File: src/rtl/pattern_bist_ctrl.sv
// rtl/pattern_bist_ctrl.sv - LFSR stimulus generator with MISR response compaction
// Launches N_PATTERNS LFSR patterns and folds the delayed responses into a 16-bit signature.
module pattern_bist_ctrl #(
  parameter int         N_PATTERNS = 32,
  parameter int         PIPE_LAT   = 3,
  parameter logic [4:0] SEED       = 5'h01
) (
  input  logic        clk,
  input  logic        rst_n,
  input  logic        start,
  output logic [4:0]  pat_out,
  input  logic [1:0]  dut_resp,
  output logic        busy,
  output logic        done,
  output logic [15:0] signature,
  output logic        sig_valid
);

  localparam logic [1:0] ST_IDLE  = 2'd0;
  localparam logic [1:0] ST_DRIVE = 2'd1;
  localparam logic [1:0] ST_DRAIN = 2'd2;
  localparam logic [1:0] ST_DONE  = 2'd3;

  // An all-zero LFSR would lock up, so a zero seed is replaced by 1.
  localparam logic [4:0] LP_SEED = (SEED == 5'h00) ? 5'h01 : SEED;
  localparam logic [7:0] LP_N    = 8'(N_PATTERNS);
  localparam logic [7:0] LP_LAST = 8'(N_PATTERNS - 1);

  logic [1:0]          r_state;
  logic [4:0]          r_lfsr;
  logic [15:0]         r_misr;
  logic [7:0]          r_launch_cnt;
  logic [7:0]          r_cap_cnt;
  logic [PIPE_LAT-1:0] r_vpipe;
  logic [4:0]          r_pat;
  logic                r_busy;
  logic                r_done;
  logic [15:0]         r_sig;
  logic                r_sig_valid;

  logic [4:0]          w_lfsr_next;
  logic                w_accept;
  logic                w_launch;
  logic                w_capture;
  logic                w_last_cap;
  logic [15:0]         w_misr_next;
  logic [PIPE_LAT:0]   w_vshift;

  assign w_lfsr_next = {r_lfsr[3:0], r_lfsr[4] ^ r_lfsr[2]};
  assign w_accept    = (r_state == ST_IDLE) && start;
  assign w_launch    = w_accept || ((r_state == ST_DRIVE) && (r_launch_cnt != LP_N));
  // Bit PIPE_LAT-1 set means the pattern launched PIPE_LAT edges ago is answering now.
  assign w_vshift    = {r_vpipe, w_launch};
  assign w_capture   = r_vpipe[PIPE_LAT-1];
  assign w_last_cap  = w_capture && (r_cap_cnt == LP_LAST);
  assign w_misr_next = ({r_misr[14:0], 1'b0} ^ (r_misr[15] ? 16'h1021 : 16'h0000))
                       ^ {14'b0, dut_resp};

  always_ff @(posedge clk or negedge rst_n) begin
    if (!rst_n) begin
      r_state      <= ST_IDLE;
      r_lfsr       <= LP_SEED;
      r_misr       <= 16'h0000;
      r_launch_cnt <= 8'd0;
      r_cap_cnt    <= 8'd0;
      r_vpipe      <= '0;
      r_pat        <= 5'h00;
      r_busy       <= 1'b0;
      r_done       <= 1'b0;
      r_sig        <= 16'h0000;
      r_sig_valid  <= 1'b0;
    end else begin
      r_vpipe <= w_vshift[PIPE_LAT-1:0];
      r_done  <= 1'b0;
      if (w_capture) begin
        r_misr    <= w_misr_next;
        r_cap_cnt <= r_cap_cnt + 8'd1;
      end
      case (r_state)
        ST_IDLE: begin
          if (start) begin
            r_lfsr       <= LP_SEED;
            r_pat        <= LP_SEED;
            r_launch_cnt <= 8'd1;
            r_cap_cnt    <= 8'd0;
            r_misr       <= 16'h0000;
            r_sig_valid  <= 1'b0;
            r_busy       <= 1'b1;
            r_state      <= ST_DRIVE;
          end
        end
        ST_DRIVE, ST_DRAIN: begin
          if (r_state == ST_DRIVE) begin
            if (r_launch_cnt != LP_N) begin
              r_lfsr       <= w_lfsr_next;
              r_pat        <= w_lfsr_next;
              r_launch_cnt <= r_launch_cnt + 8'd1;
            end else begin
              r_pat   <= 5'h00;
              r_state <= ST_DRAIN;
            end
          end
          // With PIPE_LAT=1 the last capture lands on the DRIVE exit edge and wins over DRAIN.
          if (w_last_cap) begin
            r_pat       <= 5'h00;
            r_busy      <= 1'b0;
            r_done      <= 1'b1;
            r_sig       <= w_misr_next;
            r_sig_valid <= 1'b1;
            r_state     <= ST_DONE;
          end
        end
        ST_DONE: r_state <= ST_IDLE;
        default: r_state <= ST_IDLE;
      endcase
    end
  end

  assign pat_out   = r_pat;
  assign busy      = r_busy;
  assign done      = r_done;
  assign signature = r_sig;
  assign sig_valid = r_sig_valid;

endmodule

File: config.mk
export PLATFORM = asap7
export DESIGN_NAME = pattern_bist_ctrl
export DESIGN_NICKNAME = d
export VERILOG_FILES = /design/src/rtl/pattern_bist_ctrl.sv
export SDC_FILE = /design/constraint.sdc
export NUM_CORES = 1
export LEC_CHECK = 0
export ABC_AREA = 0
export BUFFER_PORTS_ARGS = -buffer_cell BUFx3_ASAP7_75t_R
export CAP_MARGIN = 0
export CELL_PAD_IN_SITES_DETAIL_PLACEMENT = 1
export CELL_PAD_IN_SITES_GLOBAL_PLACEMENT = 1
export CORE_ASPECT_RATIO = 0.9
export CORE_UTILIZATION = 35
export CORNER = BC
export CTS_CLUSTER_SIZE = 28
export DETAILED_ROUTE_END_ITERATION = 6
export HOLD_SLACK_MARGIN = 6.0
export PLACE_DENSITY = 0.72
export SLEW_MARGIN = 20
export SYNTH_ARGS = -nofsm -noshare
export SYNTH_HDL_FRONTEND = slang
export SYNTH_SLANG_ARGS = --single-unit
File: constraint.sdc
# times in ps, capacitances in fF
create_clock -name clk -period 530 [get_ports clk]
set_input_delay 53 -clock clk [delete_from_list [all_inputs] [get_ports clk]]
set_output_delay 53 -clock clk [all_outputs]
set_load 0.5 [all_outputs]
==> results of run 1 <==
==> kinds of logic after synthesis <==
kind of cell,synth area share (%)
XOR/XNOR,4.35
other,0.0990
AND/OR/NAND/NOR,13.9
buffers and inverters,7.29
AO/OA/AOI/OAI,17.7
flip-flops,56.6
==> final timing paths <==
check                      depth (start not counted)            to  slack, ps
min in group asynchronous                          1  signature[0]         30
setup reg to reg                                   6    pat_out[0]        254
hold reg to reg                                    1    r_vpipe[1]         30
hold / removal                                     1    r_vpipe[1]         30
max in group asynchronous                          1     r_lfsr[0]        435
setup / recovery                                   6    pat_out[0]        254
==> power by group <==
group / switching, W / internal (W)
combinational: 0.000155 / 0.000206
sequential: 0.0000581 / 0.000294
clock: 0.0000735 / 0.0000498
==> flip-flops by register name, indices dropped and copies added (netlist names) <==
| register | cells |
|---|---|
| busy | 1 |
| done | 1 |
| pat_out | 5 |
| r_cap_cnt | 8 |
| r_launch_cnt | 8 |
| r_lfsr | 5 |
| r_misr | 16 |
| r_state | 2 |
| r_vpipe | 3 |
| sig_valid | 1 |
| signature | 16 |
==> per-layer routing <==
metal,up-vias,GRT usage [%],wire length [µm]
M1,1032,-,-
M4,25,1.66,46
M5,0,2.05,23
M6,0,0,0
M2,1612,12.7,320
M7,-,0,0
M3,103,11.1,362
==> cell usage after synthesis <==
cell type	n	share of area, %
OR3x1_ASAP7_75t_R	12	2.4
AND2x2_ASAP7_75t_R	10	2.0
INVx1_ASAP7_75t_R	45	4.5
DFFASRHQNx1_ASAP7_75t_R	66	57
NOR3x1_ASAP7_75t_R	1	0.36
BUFx2_ASAP7_75t_R	9	1.5
AO21x1_ASAP7_75t_R	21	4.2
NOR2x1_ASAP7_75t_R	2	0.40
OR5x1_ASAP7_75t_R	2	0.53
NAND3x1_ASAP7_75t_R	1	0.36
OAI22x1_ASAP7_75t_R	3	0.99
OR2x2_ASAP7_75t_R	6	1.2
XOR2x2_ASAP7_75t_R	8	2.9
XNOR2x2_ASAP7_75t_R	4	1.5
AND4x1_ASAP7_75t_R	2	0.46
OAI21x1_ASAP7_75t_R	11	2.9
AND3x1_ASAP7_75t_R	11	2.2
NAND2x1_ASAP7_75t_R	18	3.6
INVx2_ASAP7_75t_R	1	0.13
OA211x2_ASAP7_75t_R	16	4.2
AND5x1_ASAP7_75t_R	1	0.26
OR3x2_ASAP7_75t_R	1	0.23
TIEHIx1_ASAP7_75t_R	1	0.099
AOI21x1_ASAP7_75t_R	5	1.3
INVx3_ASAP7_75t_R	1	0.16
BUFx6f_ASAP7_75t_R	2	0.66
OA21x2_ASAP7_75t_R	18	4.2
BUFx3_ASAP7_75t_R	2	0.40
==> per-stage QoR <==
step           setup WS, ps  util (%)  std cells  area (µm²)  hold slack, ps
3_5_place_dp            258      40.9        439        50.7            31.5
4_1_cts                 255      42.1        455        52.2            29.7
6_report                254      42.1        455        52.2            29.7
5_1_grt                 241      42.1        455        52.2            30.5
2_1_floorplan           328         -        345        47.0            27.2
3_3_place_gp            263      40.9        439        50.7            31.4
==> area by class of cell <==
cell class / count / area (µm²)
tie cells: 66 / 2.89
repair buffers: 29 / 2.54
clock inverters: 6 / 0.496
well taps: 78 / 2.27
clock buffers: 10 / 0.991
inverters: 47 / 2.10
fillers: 764 / 71.7
multi-input cells: 153 / 15.9
flip-flops and latches: 66 / 25.0
==> impl_metrics.env, run 1 <==
export IMPL_detailedRoute_firstIterationViolations=45
export IMPL_grt_max_degree=67
export IMPL_clk_path_buf_depth=2
export IMPL_buffer_ports_inserted=28
export IMPL_cp_data_arrival_time_ps=309
export IMPL_drt_drc_violations_left=0
export IMPL_area_growth_syn_to_layout_pct=18.1
export IMPL_post_cts_hold_buffer_count=0
export IMPL_initial_cell_density_of_the_core_pct=35.7
export IMPL_post_drt_wl_per_cell_um=1.65
export IMPL_post_cts_resized_instances=0
export IMPL_hpwlAfterDp_um=507
export IMPL_number_of_buffer_and_inverter_instances_along_the_worst_setup_path=1
export IMPL_cts_tree="done"
export IMPL_cts_sink_count=66
export IMPL_fin_crit_sh_pct=52.1
export IMPL_run_status="finished clean"
export IMPL_synth_seq_area_share_pct=56.6
export IMPL_nets=377
export IMPL_synth_cells=280
export IMPL_timing_critical_path_max_delay_family="simple AND/OR/NAND/NOR gates"
export IMPL_leakage_nw=23.0
export IMPL_min_delay_worst_type="register to register"
export IMPL_powerDensity_mw_per_mm2=16000
export IMPL_critPathSlowestCell="NOR3x1_ASAP7_75t_R"
export IMPL_final_worst_path_period_need_ps=276
export IMPL_synth_yosys_warnings=1
export IMPL_gp_congestion=0.520
export IMPL_mostFrequentLayoutCells="DFFASRHQNx1_ASAP7_75t_R (66), TIEHIx1_ASAP7_75t_R (66), INVx1_ASAP7_75t_R (45)"
export IMPL_clk_insertion_delay_late_ps=46
export IMPL_routed_via_count=2772
export IMPL_power_total_w=0.000837
export IMPL_unrepaired_setup_endpoints_after_global_routing="false"
export IMPL_clockRootBuffer="BUFx4_ASAP7_75t_R"
export IMPL_die_area_um2=175
export IMPL_maxClockFrequency_ghz=3.62
export IMPL_pin_count=29
export IMPL_synthesized_cell_area_um2=44.2
export IMPL_clock_tree_skew_after_final_layout_ps=2.93
export IMPL_die_h_um=12.7
export IMPL_grt_pass1_vias=2711
export IMPL_critical_path_startpoint_type="register"
export IMPL_detail_route_antenna_nets=0
export IMPL_path_clk_slew_ps=17
export IMPL_hold_viol_final=0
export IMPL_synth_cell_types=28
export IMPL_grt_pass1_wl_um=1280
export IMPL_grt_overflow=0
export IMPL_worstSetupStartpoint="r_vpipe[2]"
export IMPL_worst_r2r_startpoint="r_vpipe[2]"
export IMPL_via_per_inst=6.09
export IMPL_num_rows=39
export IMPL_die_width_um=13.8
export IMPL_ys_ff_latch=66
export IMPL_grt_usage_pct=5.60
export IMPL_design_core_area_um2=124
export IMPL_crit_path_max_fanout=36
export IMPL_postCtsSetupRepairBufs=0
export IMPL_hold_start="r_vpipe[0]"
export IMPL_max_cap_viol_count=0
export IMPL_required_ps=563
export IMPL_timing_critical_path_slowest_cell_delay_ps=53
export IMPL_worst_setup_path_type="register to register"
export IMPL_clock_tree_htree_level_count=3
export IMPL_endpoint_class_of_the_critical_path="register"
export IMPL_final_max_slew_viol_count=0
export IMPL_setup_tns_ps=0
export IMPL_wl_um=752
export IMPL_max_slew_worst_pin_slew_ps=161
export IMPL_cp_cell_sequence="BUFx3 > OR5x1 > NOR3x1 > AO21x1 > OA211x2 > AOI21x1"
export IMPL_vdd_drop_max_uv=2530
export IMPL_rel_slew_slack_pct=49.7
export IMPL_cts_made_buffers=9
export IMPL_postSynthAreaPerCell_um2=0.158
export IMPL_num_antenna_cells=0
export IMPL_length_of_the_first_detailed_routing_pass_in_iterations=3
export IMPL_setup_viol_count_final=0
export IMPL_drive_above_1_share_pct=29.2
Power figures use the tool's default switching activity.
==> run 2, diff against run 1 <==
ABC_AREA = 1   (was 0)
PLACE_DENSITY = 0.74   (was 0.72)
clock period = 236 ps   (was 530 ps; I/O delays follow)
==> impl_metrics.env, run 2 <==
export IMPL_run_status="finished clean"
export IMPL_leakage_nw=30.4
export IMPL_unrepaired_setup_endpoints_after_global_routing="false"
export IMPL_powerDensity_mw_per_mm2=9790
export IMPL_path_clk_slew_ps=18
export IMPL_synth_yosys_warnings=1
export IMPL_power_share_switching_pct=34.1
export IMPL_internal_power_w=0.000383
export IMPL_drive_above_1_share_pct=24.0
export IMPL_synthesized_cell_area_um2=50.1
export IMPL_post_synth_top_area_cell="DFFASRHQNx1_ASAP7_75t_R"
export IMPL_synth_compound_area_share_pct=16.8
export IMPL_clock_tree_skew_after_final_layout_ps=3.56
export IMPL_wire_length_on_m3_um=420
export IMPL_rel_slew_slack_pct=62.9
export IMPL_num_rows=41
export IMPL_hpwlAfterDp_um=650
export IMPL_final_design_utilization_pct=42.6
export IMPL_max_cap_viol_count=0
export IMPL_required_ps=271
export IMPL_initial_cell_density_of_the_core_pct=36.0
export IMPL_placed_cells=517
export IMPL_length_of_the_first_detailed_routing_pass_in_iterations=3
export IMPL_grt_pass1_vias=3102
export IMPL_grt_usage_pct=6.01
export IMPL_post_synth_most_frequent_cells="DFFASRHQNx1_ASAP7_75t_R (66), INVx1_ASAP7_75t_R (57), NOR2x1_ASAP7_75t_R (47)"
export IMPL_grt_overflow=0
export IMPL_detailroute_wirelength_m4_um=76
export IMPL_holdWs_ps=8.28
export IMPL_routed_via_count=3110
export IMPL_cts_made_buffers=9
export IMPL_ys_top_cells_by_area="DFFASRHQNx1_ASAP7_75t_R (50%), NOR2x1_ASAP7_75t_R (8.2%), OAI21x1_ASAP7_75t_R (5.6%)"
export IMPL_crit_path_max_fanout=13
export IMPL_clk_insertion_delay_late_ps=48
export IMPL_cp_data_arrival_time_ps=245
export IMPL_detail_route_antenna_nets=0
export IMPL_post_synth_top_count_cell="DFFASRHQNx1_ASAP7_75t_R"
export IMPL_synth_cells=348
export IMPL_fin_crit_sh_pct=88.7
export IMPL_synthXorXnorAreaFrac_pct=1.60
export IMPL_r2r_worst_path_depth=7
export IMPL_min_delay_worst_type="primary input to async pin"
export IMPL_cts_sink_count=66
export IMPL_detailedRoute_firstIterationViolations=71
export IMPL_postSynthAreaPerCell_um2=0.144
export IMPL_grt_max_degree=36
export IMPL_vdd_drop_max_uv=2450
export IMPL_hold_viol_final=0
export IMPL_wl_m2_um=366
export IMPL_drt_drc_violations_left=0
export IMPL_synth_cell_types=28
export IMPL_share_comb_of_total_power_pct=4.3
export IMPL_gp_congestion=0.561
export IMPL_nets=455
export IMPL_worstSetupStartpoint="r_state[0]"
export IMPL_clock_tree_htree_level_count=3
export IMPL_synth_top_flop_cell="DFFASRHQNx1_ASAP7_75t_R"
export IMPL_instances_no_fill=537
export IMPL_post_drt_wl_per_cell_um=1.64
export IMPL_synth_comb_area_leader="simple AND/OR/NAND/NOR gates"
export IMPL_maxClockFrequency_ghz=4.77
export IMPL_fraction_of_power_consumed_by_sequential_logic_pct=41.2
export IMPL_area_growth_syn_to_layout_pct=18.3
export IMPL_mostFrequentLayoutCells="DFFASRHQNx1_ASAP7_75t_R (66), TIEHIx1_ASAP7_75t_R (66), INVx1_ASAP7_75t_R (57)"
export IMPL_clockRootBuffer="BUFx4_ASAP7_75t_R"
export IMPL_cts_tree="done"
export IMPL_critical_path_startpoint_type="register"
export IMPL_cp_cell_sequence="INVx2 > NOR2x1 > NOR2x2 > INVx3 > NAND2x2 > BUFx6f > AO21x2"
export IMPL_worst_setup_path_type="register to register"
export IMPL_critPathSlowestCell="DFFASRHQNx1_ASAP7_75t_R"
export IMPL_synth_seq_area_share_pct=49.9
export IMPL_asr_flop_ratio_synth_pct=100
export IMPL_setup_tns_ps=0
export IMPL_post_cts_resized_instances=0
export IMPL_synth_simple_gate_area_share_pct=23.1
export IMPL_pin_count=29
export IMPL_final_max_slew_viol_count=0
export IMPL_total_switching_power_w=0.000198
export IMPL_setup_viol_count_final=0
export IMPL_synth_fa_ha_area_share_pct=0
export IMPL_design_core_area_um2=139
export IMPL_ys_ff_latch=66
export IMPL_buffer_ports_inserted=28
export IMPL_die_h_um=13.4
export IMPL_num_antenna_cells=0
export IMPL_synth_top_area_share_pct=49.9
export IMPL_via_per_inst=5.79
export IMPL_endpoint_class_of_the_critical_path="register"
export IMPL_grt_pass1_wl_um=1490
export IMPL_clk_path_buf_depth=2
export IMPL_final_worst_path_period_need_ps=209
export IMPL_postCtsSetupRepairBufs=0
export IMPL_wl_um=880
export IMPL_worst_r2r_startpoint="r_state[0]"
export IMPL_timing_critical_path_slowest_cell_delay_ps=59
export IMPL_max_slew_worst_pin_slew_ps=119
export IMPL_clockPowerShare_pct=54.6
export IMPL_die_area_um2=195
export IMPL_die_width_um=14.6
run 2: changes by cell type after synthesis, moves of 9 or more:
cell / delta
NOR2x1_ASAP7_75t_R: +45
NAND2x1_ASAP7_75t_R: +13
OAI21x1_ASAP7_75t_R: +13
INVx1_ASAP7_75t_R: +12
OA211x2_ASAP7_75t_R: -12
OA21x2_ASAP7_75t_R: -12
OR3x1_ASAP7_75t_R: -12
AO21x2_ASAP7_75t_R: +10
AND2x2_ASAP7_75t_R: +9
run 2: metrics by stage:
stage               area, µm²  setup slack [ps]  power (W)
finish                   59.3              26.6   0.000581
global route             59.3              19.2   0.000603
CTS                      59.3              28.2   0.000587
detailed placement       57.1              31.3   0.000270
global placement         57.1              35.3   0.000269
floorplan                53.0              49.9   0.000258
run 2: critical path, delay by kind of cell, from the launching register on:
| family | cells | cell delay (ps) |
|---|---|---|
| buffers and inverters | 3 | 51 |
| and+or+nand+nor | 3 | 60 |
| AOI/OAI and AO/OA | 1 | 19 |
| DFF | 1 | 59 |
run 2: layout make-up:
| type | instances | area (µm²) |
|---|---|---|
| clock inverters | 6 | 0.802 |
| inverters | 60 | 2.68 |
| repair buffers | 40 | 3.62 |
| clock buffers | 10 | 1.15 |
| tie cells | 66 | 2.89 |
| well taps | 82 | 2.39 |
| fillers | 890 | 80.0 |
| multi-input cells | 207 | 20.8 |
| flip-flops and latches | 66 | 25.0 |
run 2: final timing paths:
kind                       slack (ps)         endpoint
min reg2reg                        32       r_vpipe[2]
min in group clk                   12        r_misr[1]
max in group asynchronous         154  r_launch_cnt[2]
max                                27     signature[7]
max reg2reg                        27     signature[7]
min                                 8       r_misr[12]
run 2: what timing repair did:
action | CTS | global route
endpoints found under the setup margin | 0 | 0
endpoints found under the hold margin | 44 | 0
hold buffers | 4 | 0
run 2: kinds of logic after synthesis:
group | Yosys count
other | 1
buffers and inverters | 74
DFF | 66
and+or+nand+nor | 123
AOI/OAI and AO/OA | 79
xor gates and xnor gates | 5
run 2: layer usage:
metal | part of all wire, % | global-route usage [%]
M2 | 42 | 13.4
M3 | 48 | 11.4
M4 | 8.6 | 3.18
M5 | 1.8 | 1.59
M6 | 0 | 0
M7 | 0 | 0
run 2: power groups by stage:
stage / Clock [W] / Combinational (W) / Sequential [W]
after detailed placement: 0 / 0.0000230 / 0.000247
final: 0.000317 / 0.0000247 / 0.000239
after global placement: 0 / 0.0000229 / 0.000247
after CTS: 0.000323 / 0.0000247 / 0.000239
after floorplan: 0 / 0.0000110 / 0.000247
after global routing: 0.000337 / 0.0000270 / 0.000239
